File: src/rtl/reg_wb_scheduler_if.sv
// Issue, writeback and register-file write-port signals of the scheduler, grouped for port use.
interface reg_wb_scheduler_if #(
    parameter int unsigned CNT_W = 4
);
    logic             IssueValid;
    logic [4:0]       IssueRS1;
    logic [4:0]       IssueRS2;
    logic             IssueUseRS1;
    logic             IssueUseRS2;
    logic [4:0]       IssueRD;
    logic             IssueWrEn;
    logic             IssueReady;
    logic             Flush;
    logic             WbAValid;
    logic [4:0]       WbARD;
    logic [31:0]      WbAData;
    logic             WbAReady;
    logic             WbMValid;
    logic [4:0]       WbMRD;
    logic [31:0]      WbMData;
    logic             WbMReady;
    logic             LdR;
    logic [4:0]       RD;
    logic [31:0]      DataR;
    logic [31:0]      Busy;
    logic [CNT_W-1:0] OutCnt;

    modport master (
        output IssueValid, IssueRS1, IssueRS2, IssueUseRS1, IssueUseRS2, IssueRD, IssueWrEn,
        output Flush, WbAValid, WbARD, WbAData, WbMValid, WbMRD, WbMData,
        input  IssueReady, WbAReady, WbMReady, LdR, RD, DataR, Busy, OutCnt
    );

    modport slave (
        input  IssueValid, IssueRS1, IssueRS2, IssueUseRS1, IssueUseRS2, IssueRD, IssueWrEn,
        input  Flush, WbAValid, WbARD, WbAData, WbMValid, WbMRD, WbMData,
        output IssueReady, WbAReady, WbMReady, LdR, RD, DataR, Busy, OutCnt
    );
endinterface

File: src/rtl/reg_wb_scheduler.sv
// Issue scoreboard (RAW/WAW/outstanding-limit stall) and round-robin arbiter for the single
// register-file write port shared by the ALU (A) and load unit (M).
module reg_wb_scheduler #(
    parameter int unsigned MAX_OUT = 4,
    parameter int unsigned CNT_W   = 4
) (
    input  logic              i_clk,
    input  logic              i_rst_n,
    reg_wb_scheduler_if.slave io_bus
);
    logic [31:0]      r_busy;
    logic [CNT_W-1:0] r_cnt;
    logic             r_ldr;
    logic [4:0]       r_rd;
    logic [31:0]      r_data;
    logic             r_ptr_m;

    logic             w_issue_real;
    logic             w_cnt_full;
    logic             w_issue_ready;
    logic             w_issue_fire;
    logic             w_gnt_a;
    logic             w_gnt_m;
    logic             w_gnt;
    logic [4:0]       w_gnt_rd;
    logic [31:0]      w_gnt_data;
    logic             w_inc;
    logic             w_dec;
    logic [31:0]      w_busy_d;

    always_comb begin
        w_issue_real  = io_bus.IssueWrEn && (io_bus.IssueRD != 5'd0);
        w_cnt_full    = (r_cnt == CNT_W'(MAX_OUT));
        w_issue_ready = !(io_bus.IssueUseRS1 && r_busy[io_bus.IssueRS1]) &&
                        !(io_bus.IssueUseRS2 && r_busy[io_bus.IssueRS2]) &&
                        !(w_issue_real && r_busy[io_bus.IssueRD]) &&
                        !(w_issue_real && w_cnt_full) &&
                        !io_bus.Flush;
        w_issue_fire  = io_bus.IssueValid && w_issue_ready && w_issue_real;

        w_gnt_a    = io_bus.WbAValid && (!io_bus.WbMValid || !r_ptr_m);
        w_gnt_m    = io_bus.WbMValid && (!io_bus.WbAValid || r_ptr_m);
        w_gnt      = w_gnt_a || w_gnt_m;
        w_gnt_rd   = w_gnt_a ? io_bus.WbARD : io_bus.WbMRD;
        w_gnt_data = w_gnt_a ? io_bus.WbAData : io_bus.WbMData;

        // r_ldr is only ever set for rd!=0, so it doubles as the retire strobe for r_rd
        w_inc = w_issue_fire;
        w_dec = r_ldr && (r_cnt != '0);

        w_busy_d = r_busy;
        if (r_ldr) begin
            w_busy_d[r_rd] = 1'b0;
        end
        if (w_issue_fire) begin
            w_busy_d[io_bus.IssueRD] = 1'b1;
        end
        w_busy_d[0] = 1'b0;
    end

    always_ff @(posedge i_clk or negedge i_rst_n) begin
        if (!i_rst_n) begin
            r_busy  <= '0;
            r_cnt   <= '0;
            r_ldr   <= 1'b0;
            r_rd    <= '0;
            r_data  <= '0;
            r_ptr_m <= 1'b0;
        end else begin
            r_busy <= w_busy_d;
            if (w_inc && !w_dec) begin
                r_cnt <= r_cnt + CNT_W'(1);
            end else if (w_dec && !w_inc) begin
                r_cnt <= r_cnt - CNT_W'(1);
            end
            r_ldr <= w_gnt && (w_gnt_rd != 5'd0);
            if (w_gnt) begin
                r_rd    <= w_gnt_rd;
                r_data  <= w_gnt_data;
                r_ptr_m <= w_gnt_a;
            end
        end
    end

    assign io_bus.IssueReady = w_issue_ready;
    assign io_bus.WbAReady   = w_gnt_a;
    assign io_bus.WbMReady   = w_gnt_m;
    assign io_bus.LdR        = r_ldr;
    assign io_bus.RD         = r_rd;
    assign io_bus.DataR      = r_data;
    assign io_bus.Busy       = r_busy;
    assign io_bus.OutCnt     = r_cnt;
endmodule

File: src/flat_wrapper.sv
// flat-port wrapper written by rule: the top's interface ports become plain ports
module reg_wb_scheduler_flat 
#(
    parameter int unsigned MAX_OUT = 4,
    parameter int unsigned CNT_W   = 4
)
  (i_clk, i_rst_n, io_bus_IssueValid, io_bus_IssueRS1, io_bus_IssueRS2, io_bus_IssueUseRS1, io_bus_IssueUseRS2, io_bus_IssueRD, io_bus_IssueWrEn, io_bus_Flush, io_bus_WbAValid, io_bus_WbARD, io_bus_WbAData, io_bus_WbMValid, io_bus_WbMRD, io_bus_WbMData, io_bus_IssueReady, io_bus_WbAReady, io_bus_WbMReady, io_bus_LdR, io_bus_RD, io_bus_DataR, io_bus_Busy, io_bus_OutCnt);
  reg_wb_scheduler_if #(.CNT_W(CNT_W)) io_bus_i ();
  input  logic i_clk;
  input  logic i_rst_n;
  input wire logic [$bits(io_bus_i.IssueValid)-1:0] io_bus_IssueValid;
  input wire logic [$bits(io_bus_i.IssueRS1)-1:0] io_bus_IssueRS1;
  input wire logic [$bits(io_bus_i.IssueRS2)-1:0] io_bus_IssueRS2;
  input wire logic [$bits(io_bus_i.IssueUseRS1)-1:0] io_bus_IssueUseRS1;
  input wire logic [$bits(io_bus_i.IssueUseRS2)-1:0] io_bus_IssueUseRS2;
  input wire logic [$bits(io_bus_i.IssueRD)-1:0] io_bus_IssueRD;
  input wire logic [$bits(io_bus_i.IssueWrEn)-1:0] io_bus_IssueWrEn;
  input wire logic [$bits(io_bus_i.Flush)-1:0] io_bus_Flush;
  input wire logic [$bits(io_bus_i.WbAValid)-1:0] io_bus_WbAValid;
  input wire logic [$bits(io_bus_i.WbARD)-1:0] io_bus_WbARD;
  input wire logic [$bits(io_bus_i.WbAData)-1:0] io_bus_WbAData;
  input wire logic [$bits(io_bus_i.WbMValid)-1:0] io_bus_WbMValid;
  input wire logic [$bits(io_bus_i.WbMRD)-1:0] io_bus_WbMRD;
  input wire logic [$bits(io_bus_i.WbMData)-1:0] io_bus_WbMData;
  output wire logic [$bits(io_bus_i.IssueReady)-1:0] io_bus_IssueReady;
  output wire logic [$bits(io_bus_i.WbAReady)-1:0] io_bus_WbAReady;
  output wire logic [$bits(io_bus_i.WbMReady)-1:0] io_bus_WbMReady;
  output wire logic [$bits(io_bus_i.LdR)-1:0] io_bus_LdR;
  output wire logic [$bits(io_bus_i.RD)-1:0] io_bus_RD;
  output wire logic [$bits(io_bus_i.DataR)-1:0] io_bus_DataR;
  output wire logic [$bits(io_bus_i.Busy)-1:0] io_bus_Busy;
  output wire logic [$bits(io_bus_i.OutCnt)-1:0] io_bus_OutCnt;
  assign io_bus_i.IssueValid = io_bus_IssueValid;
  assign io_bus_i.IssueRS1 = io_bus_IssueRS1;
  assign io_bus_i.IssueRS2 = io_bus_IssueRS2;
  assign io_bus_i.IssueUseRS1 = io_bus_IssueUseRS1;
  assign io_bus_i.IssueUseRS2 = io_bus_IssueUseRS2;
  assign io_bus_i.IssueRD = io_bus_IssueRD;
  assign io_bus_i.IssueWrEn = io_bus_IssueWrEn;
  assign io_bus_i.Flush = io_bus_Flush;
  assign io_bus_i.WbAValid = io_bus_WbAValid;
  assign io_bus_i.WbARD = io_bus_WbARD;
  assign io_bus_i.WbAData = io_bus_WbAData;
  assign io_bus_i.WbMValid = io_bus_WbMValid;
  assign io_bus_i.WbMRD = io_bus_WbMRD;
  assign io_bus_i.WbMData = io_bus_WbMData;
  assign io_bus_IssueReady = io_bus_i.IssueReady;
  assign io_bus_WbAReady = io_bus_i.WbAReady;
  assign io_bus_WbMReady = io_bus_i.WbMReady;
  assign io_bus_LdR = io_bus_i.LdR;
  assign io_bus_RD = io_bus_i.RD;
  assign io_bus_DataR = io_bus_i.DataR;
  assign io_bus_Busy = io_bus_i.Busy;
  assign io_bus_OutCnt = io_bus_i.OutCnt;
  reg_wb_scheduler #(.MAX_OUT(MAX_OUT), .CNT_W(CNT_W)) u_core (.i_clk(i_clk), .i_rst_n(i_rst_n), .io_bus(io_bus_i));
endmodule
File: config.mk
export PLATFORM = asap7
export DESIGN_NAME = reg_wb_scheduler_flat
export DESIGN_NICKNAME = d
export VERILOG_FILES = /design/src/rtl/reg_wb_scheduler_if.sv /design/src/rtl/reg_wb_scheduler.sv /design/src/flat_wrapper.sv
export SDC_FILE = /design/constraint.sdc
export NUM_CORES = 1
export LEC_CHECK = 0
export BUFFER_PORTS_ARGS = -buffer_cell BUFx4_ASAP7_75t_R
export CAP_MARGIN = 20
export CORE_MARGIN = 1
export CORE_UTILIZATION = 54
export CORNER = WC
export CTS_CLUSTER_DIAMETER = 40
export DETAILED_ROUTE_END_ITERATION = 7
export PLACE_DENSITY_LB_ADDON = 0.25
export SYNTH_ARGS = -nofsm -noshare
export SYNTH_HDL_FRONTEND = slang
export SYNTH_SLANG_ARGS = --single-unit
File: constraint.sdc
# times in ps, capacitances in fF
create_clock -name i_clk -period 770 [get_ports i_clk]
set_input_delay 115.5 -clock i_clk [delete_from_list [all_inputs] [get_ports i_clk]]
set_output_delay 115.5 -clock i_clk [all_outputs]
set_load 2 [all_outputs]
File: asap7_excerpts/config.mk
# Some lines of asap7/config.mk
# The design's config.mk overrides what is set with ?=.
export DONT_USE_CELLS          = *x1p*_ASAP7* *xp*_ASAP7*
export DONT_USE_CELLS          += SDF* ICG*
export IO_PLACER_H             ?= M4
export IO_PLACER_V             ?= M5
export MIN_ROUTING_LAYER       ?= M2
export MIN_CLK_ROUTING_LAYER   ?= M4
export MAX_ROUTING_LAYER       ?= M7
File: asap7_excerpts/tech.lef
# Some lines of asap7/lef/asap7_tech_1x_201209.lef
LAYER M1
  TYPE ROUTING ;
  DIRECTION VERTICAL ;
  PITCH 0.036 ;
  WIDTH 0.018 ;
END M1
LAYER M2
  TYPE ROUTING ;
  DIRECTION HORIZONTAL ;
  WIDTH 0.018 ;
  PITCH 0.045 0.036 ;
END M2
LAYER M3
  TYPE ROUTING ;
  DIRECTION VERTICAL ;
  PITCH 0.036 ;
  WIDTH 0.018 ;
END M3
LAYER M4
  TYPE ROUTING ;
  DIRECTION HORIZONTAL ;
  PITCH 0.048 ;
  WIDTH 0.024 ;
END M4
LAYER M5
  TYPE ROUTING ;
  DIRECTION VERTICAL ;
  PITCH 0.048 ;
  WIDTH 0.024 ;
END M5
LAYER M6
  TYPE ROUTING ;
  DIRECTION HORIZONTAL ;
  PITCH 0.064 ;
  WIDTH 0.032 ;
END M6
LAYER M7
  TYPE ROUTING ;
  DIRECTION VERTICAL ;
  PITCH 0.064 ;
  WIDTH 0.032 ;
  TYPE ROUTING ;
  DIRECTION VERTICAL ;
END M7
# Some lines of asap7/lef/asap7sc7p5t_28_R_1x_220121a.lef
SITE asap7sc7p5t
  CLASS CORE ;
  SIZE 0.054 BY 0.270 ;
END asap7sc7p5t
File: asap7_excerpts/setRC.tcl
# Some lines of asap7/setRC.tcl
# kohm/um and fF/um, for estimates until the routed wires are extracted.
set_layer_rc -layer M2 -resistance 4.62311E-02 -capacitance 1.84542E-01
set_layer_rc -layer M3 -resistance 3.63251E-02 -capacitance 1.53955E-01
set_layer_rc -layer M4 -resistance 2.03083E-02 -capacitance 1.89434E-01
set_layer_rc -layer M5 -resistance 1.93005E-02 -capacitance 1.71593E-01
set_layer_rc -layer M6 -resistance 1.18619E-02 -capacitance 1.76146E-01
set_layer_rc -layer M7 -resistance 1.25311E-02 -capacitance 1.47030E-01
set_wire_rc -signal -resistance 3.23151E-02 -capacitance 1.73323E-01
set_wire_rc -clock -resistance 5.13971E-02 -capacitance 1.44549E-01
File: asap7_excerpts/cells.lib
/* Excerpt of the cell library that the flow read, with its values unchanged. Cells: for some kinds
   of gate, the type with the most instances after synthesis (run 1). It also covers part of the
   worst setup path after layout (run 1). Some of that path's arcs have their delay table, with only
   the index points near the path's slews and loads. Of an arc's conditions, only those that set its
   delay on the path are kept. All files have the units and conditions of the first. Everything else
   is left out. */
/* asap7/lib/NLDM/asap7sc7p5t_AO_RVT_SS_nldm_211120.lib.gz */
library (asap7sc7p5t_AO_RVT_SS_nldm_211120) {
  delay_model : table_lookup;
  capacitive_load_unit (1,ff);
  leakage_power_unit : "1pW";
  time_unit : "1ps";
  voltage_unit : "1V";
  nom_temperature : 100;
  nom_voltage : 0.63;
  operating_conditions (PVT_0P63V_100C) {
    process : 1;
    temperature : 100;
    voltage : 0.63;
  }
  cell (AO21x1_ASAP7_75t_R) {
    area : 0.08748;
    leakage_power () {
      value : 1595.57;
    }
    pin (Y) {
      direction : output;
      function : "(A1 * A2) + (B)";
    }
    pin (A1) {
      direction : input;
      capacitance : 0.514506;
    }
    pin (A2) {
      direction : input;
      capacitance : 0.528252;
    }
    pin (B) {
      direction : input;
      capacitance : 0.529141;
    }
  }
}
/* asap7/lib/NLDM/asap7sc7p5t_INVBUF_RVT_SS_nldm_220122.lib.gz */
library (asap7sc7p5t_INVBUF_RVT_SS_nldm_211120) {
  lu_table_template (delay_template_7x7_x1) {
    variable_1 : input_net_transition;
    variable_2 : total_output_net_capacitance;
  }
  cell (BUFx4_ASAP7_75t_R) {
    area : 0.10206;
    pin (Y) {
      direction : output;
      function : "A";
      timing () {
        related_pin : "A";
        timing_sense : positive_unate;
        timing_type : combinational;
        cell_rise (delay_template_7x7_x1) {
          index_1 ("5, 10, 20, 40");
          index_2 ("2.88, 5.76, 11.52");
          values ( \
            "33.5128, 39.4729, 49.7849", \
            "35.2431, 41.2353, 51.5408", \
            "38.878, 44.8562, 55.1494", \
            "46.5593, 52.5005, 62.7893" \
          );
        }
      }
    }
    pin (A) {
      direction : input;
      capacitance : 0.511385;
    }
  }
  cell (INVx1_ASAP7_75t_R) {
    area : 0.04374;
    leakage_power () {
      value : 707.158;
    }
    pin (Y) {
      direction : output;
      function : "!A";
      timing () {
        related_pin : "A";
        timing_sense : negative_unate;
        timing_type : combinational;
        cell_rise (delay_template_7x7_x1) {
          index_1 ("10, 20");
          index_2 ("0.72, 1.44, 2.88");
          values ( \
            "11.7055, 16.4251, 25.6911", \
            "15.21, 20.0288, 29.3156" \
          );
        }
      }
    }
    pin (A) {
      direction : input;
      capacitance : 0.578766;
    }
  }
}
/* asap7/lib/NLDM/asap7sc7p5t_OA_RVT_SS_nldm_211120.lib.gz */
library (asap7sc7p5t_OA_RVT_SS_nldm_211120) {
  lu_table_template (delay_template_7x7_x1) {
    variable_1 : input_net_transition;
    variable_2 : total_output_net_capacitance;
  }
  cell (OA211x2_ASAP7_75t_R) {
    area : 0.11664;
    pin (Y) {
      direction : output;
      function : "(A1 * B * C) + (A2 * B * C)";
      timing () {
        related_pin : "B";
        timing_sense : positive_unate;
        timing_type : combinational;
        when : "(A1 * A2 * C)";
        cell_fall (delay_template_7x7_x1) {
          index_1 ("10, 20, 40, 80");
          index_2 ("1.44, 2.88, 5.76");
          values ( \
            "54.3689, 60.5942, 70.3764", \
            "57.5715, 63.7942, 73.5612", \
            "64.5959, 70.8144, 80.6286", \
            "79.7972, 85.8514, 95.6142" \
          );
        }
      }
    }
    pin (A1) {
      direction : input;
      capacitance : 0.452518;
    }
    pin (A2) {
      direction : input;
      capacitance : 0.481403;
    }
    pin (B) {
      direction : input;
      capacitance : 0.364942;
    }
    pin (C) {
      direction : input;
      capacitance : 0.375156;
    }
  }
}
/* asap7/lib/NLDM/asap7sc7p5t_SEQ_RVT_SS_nldm_220123.lib */
library (asap7sc7p5t_SEQ_RVT_SS_nldm_220123) {
  lu_table_template (delay_template_7x7) {
    variable_1 : input_net_transition;
    variable_2 : total_output_net_capacitance;
  }
  cell (DFFASRHQNx1_ASAP7_75t_R) {
    area : 0.37908;
    leakage_power () {
      value : 4004.39;
    }
    pin (QN) {
      direction : output;
      function : "IQN";
      timing () {
        related_pin : "CLK";
        timing_sense : non_unate;
        timing_type : rising_edge;
        cell_rise (delay_template_7x7) {
          index_1 ("20, 40");
          index_2 ("2.88, 5.76");
          values ( \
            "102.605, 124.919", \
            "109.524, 131.846" \
          );
        }
      }
    }
    pin (CLK) {
      direction : input;
      capacitance : 0.433982;
    }
    pin (D) {
      direction : input;
      capacitance : 0.527811;
    }
    pin (RESETN) {
      direction : input;
      capacitance : 0.704025;
    }
    pin (SETN) {
      direction : input;
      capacitance : 1.02641;
    }
    ff (IQN,IQNN) {
      clear : "!SETN";
      clocked_on : "CLK";
      next_state : "!D";
      preset : "!RESETN";
    }
  }
}
/* asap7/lib/NLDM/asap7sc7p5t_SIMPLE_RVT_SS_nldm_211120.lib.gz */
library (asap7sc7p5t_SIMPLE_RVT_SS_nldm_211120) {
  lu_table_template (delay_template_7x7_x1) {
    variable_1 : input_net_transition;
    variable_2 : total_output_net_capacitance;
  }
  cell (NAND2x1_ASAP7_75t_R) {
    area : 0.08748;
    leakage_power () {
      value : 1019.9;
    }
    pin (Y) {
      direction : output;
      function : "(!A) + (!B)";
      timing () {
        related_pin : "B";
        timing_sense : negative_unate;
        timing_type : combinational;
        cell_fall (delay_template_7x7_x1) {
          index_1 ("80, 160");
          index_2 ("0.72, 1.44");
          values ( \
            "22.5577, 29.4689", \
            "28.3729, 38.0318" \
          );
        }
      }
    }
    pin (A) {
      direction : input;
      capacitance : 0.924899;
    }
    pin (B) {
      direction : input;
      capacitance : 0.924444;
    }
  }
  cell (OR4x1_ASAP7_75t_R) {
    area : 0.10206;
    pin (Y) {
      direction : output;
      function : "(A) + (B) + (C) + (D)";
      timing () {
        related_pin : "C";
        timing_sense : positive_unate;
        timing_type : combinational;
        cell_fall (delay_template_7x7_x1) {
          index_1 ("10, 20, 40");
          index_2 ("0.72, 1.44");
          values ( \
            "56.8317, 63.1459", \
            "58.7006, 65.0076", \
            "62.1578, 68.4598" \
          );
        }
      }
    }
    pin (A) {
      direction : input;
      capacitance : 0.553988;
    }
    pin (B) {
      direction : input;
      capacitance : 0.50988;
    }
    pin (C) {
      direction : input;
      capacitance : 0.505853;
    }
    pin (D) {
      direction : input;
      capacitance : 0.524946;
    }
  }
}
# Use of the excerpt's cells after synthesis (run 1)
# synth_cells_by_type
cell_type	count	area_um2
AO21x1	104	9.098
INVx1	95	4.155
DFFASRHQNx1	74	28.052
NAND2x1	51	4.461
OA211x2	29	3.383
OR4x1	13	1.327
other types (35)	303	30.618
total	669	81.094

# Worst setup path after layout (run 1), arc by arc
# With extracted wires. A load is pins plus wire; the timer also models wire resistance, so a delay can differ from the table's value at that load.
# layout_path_start
path_kind	reg2out
launch_clk_at_ps	92.9
# layout_arcs
cell_type	arc	edges	wire_delay_in_ps	in_slew_ps	fanout	output_load_fF	arc_delay_ps	out_arrival_ps
DFFASRHQNx1	CLK -> QN	rise -> rise	0.0	34.0	4	4.60	120.6	213.4
NAND2x1	B -> Y	rise -> fall	0.7	88.8	1	0.65	22.5	236.6
OA211x2	B -> Y	fall -> fall	0.1	26.3	1	0.64	56.3	293.0
OR4x1	C -> Y	fall -> fall	0.1	20.2	1	0.49	56.7	349.7
OA211x2	B -> Y	fall -> fall	0.0	19.7	1	0.99	55.5	405.3
OAI21x1	A2 -> Y	fall -> rise	0.1	21.7	2	1.85	26.5	431.9
OAI21x1	A2 -> Y	rise -> fall	0.2	38.3	8	6.41	43.9	476.0
OR3x1	C -> Y	fall -> fall	1.9	72.0	1	0.75	54.9	532.7
INVx1	A -> Y	fall -> rise	0.1	19.8	1	0.73	15.2	548.0
BUFx4	A -> Y	rise -> rise	0.1	16.7	1	2.42	36.6	584.6
# layout_capture
arrival_time_ps	585.0
required_time_ps	654.5
path_slack_ps	69.5

==> impl_metrics.env, run 1 <==
export IMPL_outcome="finished, final reports clean"
export IMPL_dr_pass1_iters=4
export IMPL_drive_above_1_share_pct=36.7
export IMPL_powerDensity_nw_per_um2=2940
export IMPL_hold_viol=0
export IMPL_syn_area_per_cell_um2=0.121
export IMPL_tightest_slew_ps=209
export IMPL_die_h_um=14.3
export IMPL_fp_coreArea_um2=148
export IMPL_vias=7243
export IMPL_m3_usage_pct=25.9
export IMPL_finalWorstSetupSlack_ps=69.5
export IMPL_critical_path_required_ps=655
export IMPL_ys_flop_type="DFFASRHQNx1"
export IMPL_drc_errors=0
export IMPL_syn_area_um2=81.1
export IMPL_synth_fa_ha_area_share_pct=0.252
export IMPL_die_area_um2=203
export IMPL_reg2reg_to="u_core.io_bus.OutCnt[1]"
export IMPL_cts_resized=0
export IMPL_antenna_cells=0
export IMPL_cp_max_fo=8
export IMPL_portBuffers=173
export IMPL_io_pins=175
export IMPL_irDropWorstVdd_mv=0.956
export IMPL_num_rows=45
export IMPL_power_uw=295
export IMPL_cts_buffers_inserted=9
export IMPL_clk_latency_ps=95
export IMPL_worstHoldPathType="input port to async pin"
export IMPL_cts_setup_buffers=0
export IMPL_cp_data_arrival_time_ps=585
export IMPL_preCtsSetupSlack_ps=29.5
export IMPL_final_net_count=958
export IMPL_cts_tree="built"
export IMPL_synth_cell_types=41
export IMPL_drtIter0Drc=224
export IMPL_synth_async_sr_flop_share_pct=100
export IMPL_cts_sinks=74
export IMPL_cts_hold_buf=0
export IMPL_dp_hpwl_mm=1.66
export IMPL_start_util_pct=54.7
export IMPL_synth_simple_gate_area_share_pct=21.1
export IMPL_maxSlewHeadroom_pct=34.7
export IMPL_n_fill_cell=851
export IMPL_synth_comb_area_leader="compound AO/OA/AOI/OAI gates"
export IMPL_area_delta_synth_final_pct=23.8
export IMPL_ys_seq_area_share_pct=34.6
export IMPL_cts_htree_levels=3
export IMPL_wl_per_cell_um=2.23
export IMPL_synth_xor_area_share_pct=0
export IMPL_crit_path_end_kind="output pin"
export IMPL_grt_use_m4_pct=5.51
export IMPL_crit_path_start_kind="flop"
export IMPL_ff2ff_path_depth=11
export IMPL_cts_root_buf="BUFx4"
export IMPL_yosysWarnings=1
export IMPL_maxSlewViolCount=0
export IMPL_grt_m2_usage_pct=24.9
export IMPL_routed_wirelength_mm=2.13
export IMPL_grt_pass1_vias=6779
export IMPL_clock_skew_ps=6.85
export IMPL_busiest_layer="M3"
export IMPL_grt_overflow_total=0
export IMPL_antenna_left=0
export IMPL_clock_path_buffers=2
export IMPL_tns_ps=0
export IMPL_period_needed_ps=700
export IMPL_viasPerCell=7.59
export IMPL_fmax_ghz=1.43
export IMPL_gr_usage_all_layers_pct=12.5
export IMPL_grt_setup_unrepaired="false"
export IMPL_total_leakage_power_nw=1080
export IMPL_synth_compound_area_share_pct=30.5
export IMPL_clk_pin_slew_ps=37
export IMPL_grt_max_degree=48
export IMPL_place_gp_congestion=0.626
export IMPL_syn_inst=669
export IMPL_grt_pass1_wl_mm=3.35
export IMPL_reg2reg_from="u_core.io_bus.Busy[27]"
export IMPL_crit_type="flop to output pin"
export IMPL_ys_ff_latch=74
export IMPL_finalCritPeriodShare_pct=91.0
export IMPL_max_cap_violations=0
export IMPL_finalSetupViolCount=0
export IMPL_reg2reg_setup_slack_ps=117
export IMPL_fp_dieW_um=14.3
==> cell usage after synthesis (3+ instances only) <==
library cell / n / area share (%)
AO21x1: 104 / 11
OR2x2: 15 / 1.6
OR4x1: 13 / 1.6
NAND2x1: 51 / 5.5
NOR2x1: 9 / 0.97
INVx1: 95 / 5.1
OA21x2: 16 / 2.0
AND2x2: 48 / 5.2
BUFx2: 47 / 4.2
BUFx3: 14 / 1.5
OA211x2: 29 / 4.2
AO32x1: 68 / 9.8
DFFASRHQNx1: 74 / 35
OAI21x1: 3 / 0.43
OR3x1: 19 / 2.0
AO221x1: 3 / 0.54
BUFx6f: 7 / 1.3
AND4x1: 4 / 0.50
AND3x1: 20 / 2.2
==> layer usage <==
layer  vias up  wire (um)
M2        3813        645
M3         671       1070
M5           0        105
M1        2645          -
M4         114        308
M7           -          0
M6           0          0
==> report_power, final <==
part / leakage (nW) / total, mW / internal, mW / switching (mW)
sequential: 163 / 0.0976 / 0.0847 / 0.0127
clock: 34.1 / 0.0656 / 0.0339 / 0.0317
combinational: 885 / 0.132 / 0.0680 / 0.0626
total: 1080 / 0.295 / 0.187 / 0.107
==> logic make-up (layout without fill, tap and decap cells) <==
group / after synthesis / count (layout)
AO/OA/AOI/OAI: 234 / 234
AND/OR/NAND/NOR: 187 / 187
adder cells (fa/ha/maj): 1 / 1
other: 2 / 75
flip-flops: 74 / 74
buffers and inverters: 171 / 293
==> layout by cell type (no fill, tap or decap), types with 2 or more instances in the layout <==
master and n:
OR3x1 19, AOI221x1 2, AND2x2 48, BUFx10 2, INVx2 5, OA21x2 16
AO21x1 104, BUFx2 8, AND3x1 20, AO32x1 68, AOI211x1 2, OAI21x1 3
OR5x1 2, BUFx4 182, DFFASRHQNx1 74, NOR2x1 9, BUFx8 2, TIEHIx1 74
OA31x2 2, OA211x2 29, AND4x1 4, NAND2x1 51, OR2x2 15, INVx1 92
AOI21x1 2, OR4x1 13, AO221x1 3
==> worst max-delay path by stage <==
| stage | startpoint | end | slack (ps) | cells past startpoint |
|---|---|---|---|---|
| finish | u_core.io_bus.Busy[6] | io_bus_IssueReady | 70 | 9 |
| global route | u_core.io_bus.Busy[1] | io_bus_IssueReady | 48 | 9 |
| CTS | u_core.io_bus.Busy[1] | io_bus_IssueReady | 68 | 9 |
| detailed placement | io_bus_IssueRD[1] | u_core.io_bus.OutCnt[1] | 30 | 12 |
| global placement | io_bus_IssueRD[1] | u_core.io_bus.OutCnt[1] | 54 | 12 |
| floorplan | io_bus_IssueRS1[1] | u_core.io_bus.OutCnt[1] | 80 | 13 |
==> state kept, by name, indices dropped and copies added (netlist names) <==
| name | cells |
|---|---|
| u_core.io_bus.Busy | 31 |
| u_core.r_ptr_m | 1 |
| u_core.io_bus.LdR | 1 |
| u_core.io_bus.RD | 5 |
| u_core.io_bus.DataR | 32 |
| u_core.io_bus.OutCnt | 4 |
==> worst max-delay path, cell delays in order (launching register included) <==
cell	delay (ps)
DFFASRHQNx1	121
NAND2x1	23
OA211x2	56
OR4x1	57
OA211x2	55
OAI21x1	26
OAI21x1	44
OR3x1	55
INVx1	15
BUFx4	37
==> through the flow <==
stage	std cells	hold slack, ps	instance area [um2]	utilization (%)
2_1_floorplan	742	87.3	84.3	-
3_3_place_gp	938	116	98.5	66.4
3_5_place_dp	938	119	98.5	66.4
4_1_cts	954	49.3	100	67.7
5_1_grt	954	42.1	100	67.7
6_report	954	46.1	100	67.7
==> area by class of cell <==
class / instances / area [um2] / area share (%)
clock buffers: 14 / 1.75 / 1.74
clock inverters: 2 / 0.190 / 0.189
inverters: 97 / 4.32 / 4.30
multi-input cells: 422 / 42.0 / 41.9
flip-flops and latches: 74 / 28.1 / 27.9
well taps: 90 / 2.62 / 2.61
tie cells: 75 / 3.28 / 3.27
repair buffers: 180 / 18.2 / 18.1
No activity file was read; power rests on OpenSTA's default activity.
==> inputs of run 2 (changes only) <==
CTS_CLUSTER_SIZE = 25   (was default)
RECOVER_POWER = 100   (was default)
==> run 2 against run 1 <==
  * The run now ends with max-slew violations unresolved
  * First-iteration DRC count is 2.7% lower
  * Utilization is 0.19 points lower
  * Cell count unchanged
  * Maximum frequency about the same
  * Worst setup slack improved by 0.26 ps
  * Clock-buffer cell count is the same
  * Flip-flop and latch count did not move
  * Via count increased by 0.51%
  * Register-to-register slack about the same
  * Die area unchanged
  * Global-route usage stayed put
  * Largest power group unchanged
==> impl_metrics.env, run 2 (same netlist as run 1, synthesis figures left out) <==
export IMPL_finalCritPeriodShare_pct=90.9
export IMPL_clock_skew_ps=6.80
export IMPL_grt_m2_usage_pct=24.9
export IMPL_final_cell_mix="180 x BUFx4, 104 x AO21x1, 95 x INVx1, 74 x DFFASRHQNx1, 74 x TIEHIx1"
export IMPL_grt_max_degree=48
export IMPL_cp_max_fo=8
export IMPL_dp_cells=938
export IMPL_p_clk_share_pct=22.3
export IMPL_maxSlewViolCount=106
export IMPL_area_delta_synth_final_pct=23.5
export IMPL_cp_slowest_cell="DFFASRHQNx1"
export IMPL_cts_tree="built"
export IMPL_largest_register_ff_count=32
export IMPL_crit_path_end_kind="output pin"
export IMPL_cts_sinks=74
export IMPL_ff2ff_path_depth=11
export IMPL_crit_type="flop to output pin"
export IMPL_finalNonFillerCells=954
export IMPL_holdPathStages=2
export IMPL_cp_startpoint="u_core.io_bus.Busy[6]"
export IMPL_m3_usage_pct=25.9
export IMPL_cts_resized=0
export IMPL_slowest_delay_ps=122
export IMPL_cp_depth=9
export IMPL_p_int_uw=187
export IMPL_grt_use_m4_pct=5.51
export IMPL_place_gp_congestion=0.626
export IMPL_reg2reg_setup_slack_ps=118
export IMPL_drive_above_1_share_pct=36.2
export IMPL_cp_data_arrival_time_ps=585
export IMPL_fp_dieW_um=14.3
export IMPL_io_pins=175
export IMPL_gr_usage_all_layers_pct=12.5
export IMPL_busiest_layer="M3"
export IMPL_grt_setup_unrepaired="false"
export IMPL_dp_hpwl_mm=1.66
export IMPL_viasPerCell=7.63
export IMPL_die_area_um2=203
export IMPL_netSwitchingPower_uw=107
export IMPL_tns_ps=0
export IMPL_final_net_count=958
export IMPL_drtIter0Drc=218
export IMPL_antenna_cells=0
export IMPL_tightest_slew_ps=415
export IMPL_crit_buf_inv=2
export IMPL_finalSetupViolCount=0
export IMPL_grt_pass1_vias=6779
export IMPL_fp_coreArea_um2=148
export IMPL_powerDensity_nw_per_um2=2940
export IMPL_clk_latency_ps=94
export IMPL_routed_wirelength_mm=2.13
export IMPL_cts_buffers_inserted=9
export IMPL_period_needed_ps=700
export IMPL_worstHoldStart="io_bus_WbAData[5]"
export IMPL_reg2reg_to="u_core.io_bus.OutCnt[1]"
export IMPL_p_sw_share_pct=36.3
export IMPL_seq_power_share_pct=33.1
export IMPL_combinationalPowerShare_pct=44.6
export IMPL_path_cells="NAND2x1, OA211x2, OR4x1, OA211x2, OAI21x1, OAI21x1, OR3x1, INVx1, BUFx4"
export IMPL_vias=7280
export IMPL_critical_path_required_ps=655
export IMPL_cts_htree_levels=3
export IMPL_whs_endpoint="u_core.io_bus.DataR[5]"
export IMPL_clk_pin_slew_ps=37
export IMPL_hold_viol=0
export IMPL_cts_hold_buf=0
export IMPL_die_h_um=14.3
export IMPL_violations="max-slew violations"
export IMPL_drc_errors=0
export IMPL_max_cap_violations=0
export IMPL_layout_commonest_cell="BUFx4"
export IMPL_antenna_left=0
export IMPL_grt_pass1_wl_mm=3.35
export IMPL_reg2reg_from="u_core.io_bus.Busy[27]"
export IMPL_placed_area_um2=98.5
export IMPL_worstHoldPathType="input port to flop"
export IMPL_cts_setup_buffers=0
export IMPL_portBuffers=173
export IMPL_fmax_ghz=1.43
export IMPL_maxSlewHeadroom_pct=-29.7
export IMPL_outcome="complete, but fails checks"
export IMPL_irDropWorstVdd_mv=0.954
export IMPL_crit_path_start_kind="flop"
export IMPL_start_util_pct=54.7
export IMPL_cpLargestDelayFamily="compound AO/OA/AOI/OAI gates"
export IMPL_fin_area_um2=100
export IMPL_grt_overflow_total=0
export IMPL_cts_root_buf="BUFx4"
export IMPL_num_rows=45
export IMPL_dr_pass1_iters=4
export IMPL_wl_per_cell_um=2.23
export IMPL_total_leakage_power_nw=1070
export IMPL_clock_path_buffers=2
[run 2: routing by layer]
metal	vias up	wire [um]	share of wire, %
M7	-	0	0
M6	0	0	0
M5	0	106	5.0
M4	115	309	15
M3	702	1070	50
M2	3818	648	30
M1	2645	-	-
[run 2: area by class of cell]
| class | count | area, um2 |
|---|---|---|
| inverters | 97 | 4.27 |
| clock buffers | 14 | 1.75 |
| fillers | 856 | 48.1 |
| flip-flops and latches | 74 | 28.1 |
| tie cells | 75 | 3.28 |
| multi-input cells | 422 | 41.9 |
| well taps | 90 | 2.62 |
| repair buffers | 180 | 18.1 |
| clock inverters | 2 | 0.190 |
[run 2: power by group through the flow]
stage	Sequential [mW]	Clock, mW	Combinational, mW
after global routing	0.0983	0.0688	0.137
after CTS	0.0973	0.0658	0.131
after floorplan	0.0962	0	0.0942
after detailed placement	0.0992	0	0.131
final	0.0975	0.0656	0.132
after global placement	0.0988	0	0.129
[run 2: per-stage QoR]
step | hold WS [ps] | power, mW | util (%) | worst slack (ps)
after floorplan | 87.3 | 0.190 | - | 80.0
after global placement | 116 | 0.227 | 66.4 | 54.3
after detailed placement | 119 | 0.230 | 66.4 | 29.5
after CTS | 49.3 | 0.294 | 67.7 | 68.5
after global routing | 50.3 | 0.304 | 67.5 | 48.4
final | 58.2 | 0.295 | 67.5 | 69.8
[run 2: worst max path at each step]
stage	end	slack, ps
global route	io_bus_IssueReady	48
CTS	io_bus_IssueReady	68
finish	io_bus_IssueReady	70
detailed placement	u_core.io_bus.OutCnt[1]	30
floorplan	u_core.io_bus.OutCnt[1]	80
global placement	u_core.io_bus.OutCnt[1]	54
[run 2: worst register-to-register path, delay by kind of cell (launching register included)]
kind / cells / stage delay, ps
AO/OA/AOI/OAI: 4 / 178
adder cells (fa/ha/maj): 1 / 77
flip-flops: 1 / 117
AND/OR/NAND/NOR: 6 / 253
==> inputs of run 3 (changes only) <==
CORE_UTILIZATION = 49   (was 54)
clock period = 615 ps   (was 770 ps; I/O delays follow)
==> run 3 against run 2 <==
  * Worst hold slack lost 21 ps
  * The flow finishes with violations (max-slew violations, negative setup slack)
  * Largest power group unchanged
  * Utilization shrank 2.7 points
  * Via count grew 1.4%
  * Largest cell class unchanged
==> impl_metrics.env, run 3 (same netlist as run 1, synthesis figures left out) <==
export IMPL_wl_per_cell_um=2.14
export IMPL_maxSlewViolCount=98
export IMPL_worstHoldPathType="input port to flop"
export IMPL_crit_buf_inv=1
export IMPL_fin_area_um2=105
export IMPL_gr_usage_all_layers_pct=11.9
export IMPL_maxSlewHeadroom_pct=-29.0
export IMPL_cts_sinks=74
export IMPL_cpLargestDelayFamily="simple AND/OR/NAND/NOR gates"
export IMPL_hold_viol=0
export IMPL_hold_ws_ps=37.1
export IMPL_dr_pass1_iters=4
export IMPL_fp_coreArea_um2=162
export IMPL_violations="max-slew violations, negative setup slack"
export IMPL_crit_type="flop to flop"
export IMPL_total_leakage_power_nw=1170
export IMPL_cts_root_buf="BUFx4"
export IMPL_dp_hpwl_mm=1.76
export IMPL_irDropWorstVdd_mv=1.14
export IMPL_routed_wirelength_mm=2.18
export IMPL_max_cap_violations=0
export IMPL_finalSetupViolCount=3
export IMPL_die_area_um2=221
export IMPL_antenna_left=0
export IMPL_slowest_delay_ps=120
export IMPL_die_h_um=14.9
export IMPL_preCtsSetupSlack_ps=-73.5
export IMPL_portBuffers=173
export IMPL_crit_path_start_kind="flop"
export IMPL_grt_pass1_vias=7028
export IMPL_io_pins=175
export IMPL_clock_path_buffers=2
export IMPL_drc_errors=0
export IMPL_grt_max_degree=60
export IMPL_largest_register_ff_count=32
export IMPL_cts_htree_levels=3
export IMPL_powerDensity_nw_per_um2=3650
export IMPL_cp_slowest_cell="DFFASRHQNx1"
export IMPL_period_needed_ps=663
export IMPL_final_cell_mix="179 x BUFx4, 104 x AO21x1, 94 x INVx1, 74 x DFFASRHQNx1, 74 x TIEHIx1"
export IMPL_tns_ps=-123
export IMPL_viasPerCell=7.26
export IMPL_path_cells="NAND2x1, OA211x2, OR4x1, OA211x2, OAI21x1, BUFx2, OA21x2, AND3x1, FAx1, OR2x2, AO21x1, AND4x1"
export IMPL_layout_commonest_cell="BUFx4"
export IMPL_vias=7382
export IMPL_place_gp_congestion=0.618
export IMPL_grt_pass1_wl_mm=3.44
export IMPL_finalWorstSetupSlack_ps=-48.5
export IMPL_grt_overflow_total=0
export IMPL_cp_data_arrival_time_ps=727
export IMPL_cts_tree="built"
export IMPL_num_rows=47
export IMPL_clock_skew_ps=5.39
export IMPL_antenna_cells=0
export IMPL_drtIter0Drc=179
export IMPL_fp_dieW_um=14.9
export IMPL_crit_top_cell="OA211x2"
export IMPL_cts_hold_buf=0
export IMPL_clk_latency_ps=92
export IMPL_dp_cells=999
export IMPL_utilization_pct=64.9
export IMPL_power_uw=385
export IMPL_fmax_ghz=1.51
export IMPL_area_delta_synth_final_pct=30.0
export IMPL_cp_max_fo=4
export IMPL_placed_area_um2=103
export IMPL_drive_above_1_share_pct=40.5
export IMPL_outcome="complete, but fails checks"
export IMPL_crit_path_end_kind="flop"
export IMPL_final_net_count=1017
export IMPL_critical_path_required_ps=679
export IMPL_start_util_pct=49.9
export IMPL_cts_buffers_inserted=9
export IMPL_finalNonFillerCells=1017
export IMPL_tightest_slew_ps=413
export IMPL_clk_pin_slew_ps=35
export IMPL_finalCritPeriodShare_pct=108
export IMPL_grt_setup_unrepaired="true"
[run 3: final cells by class]
cell class,instances,area [um2]
clock buffers,16,2.07
fillers,901,57.0
inverters,97,4.29
multi-input cells,422,42.0
flip-flops and latches,74,28.1
well taps,94,2.74
tie cells,75,3.28
repair buffers,239,22.9
[run 3: final timing paths]
| check | start | slack [ps] | endpoint | cells after the start |
|---|---|---|---|---|
| max | u_core.io_bus.Busy[6] | -48 | u_core.io_bus.OutCnt[1] | 12 |
| min | io_bus_WbAData[8] | 37 | u_core.io_bus.DataR[8] | 2 |
| min in group asynchronous | i_rst_n | 81 | u_core.io_bus.DataR[6] | 1 |
| max in group asynchronous | i_rst_n | 313 | u_core.io_bus.DataR[15] | 2 |
| max reg2reg | u_core.io_bus.Busy[6] | -48 | u_core.io_bus.OutCnt[1] | 12 |
| min reg2reg | u_core.io_bus.Busy[5] | 120 | u_core.io_bus.Busy[5] | 2 |
[run 3: worst reg2reg max path: cells and delay by family (launching register included)]
kind            cells  stage delay, ps
simple gates        5             211
compound gates      5             194
flops               1             120
fa+ha+maj           1              76
buf+inv             1              35
[run 3: report_power, final]
| group | leakage (nW) | internal, mW | switching (mW) |
|---|---|---|---|
| clock network | 36.5 | 0.0484 | 0.0377 |
| registers | 163 | 0.106 | 0.0121 |
| logic | 974 | 0.0945 | 0.0849 |
| total | 1170 | 0.249 | 0.135 |
[run 3: repair_timing]
action	in CTS	in global routing
resized for setup	4	1
setup buffers	2	0
pin swaps	5	0
setup endpoints to repair	3	3
endpoints found under the hold margin	0	0
[run 3: routing by layer]
layer	wire length, um	global-route usage [%]	vias to the layer above
M1	-	-	2764
M2	675	24.7	3859
M3	1100	24.5	650
M4	320	4.72	109
M5	84	3.91	0
M6	0	0	0
M7	0	0	-
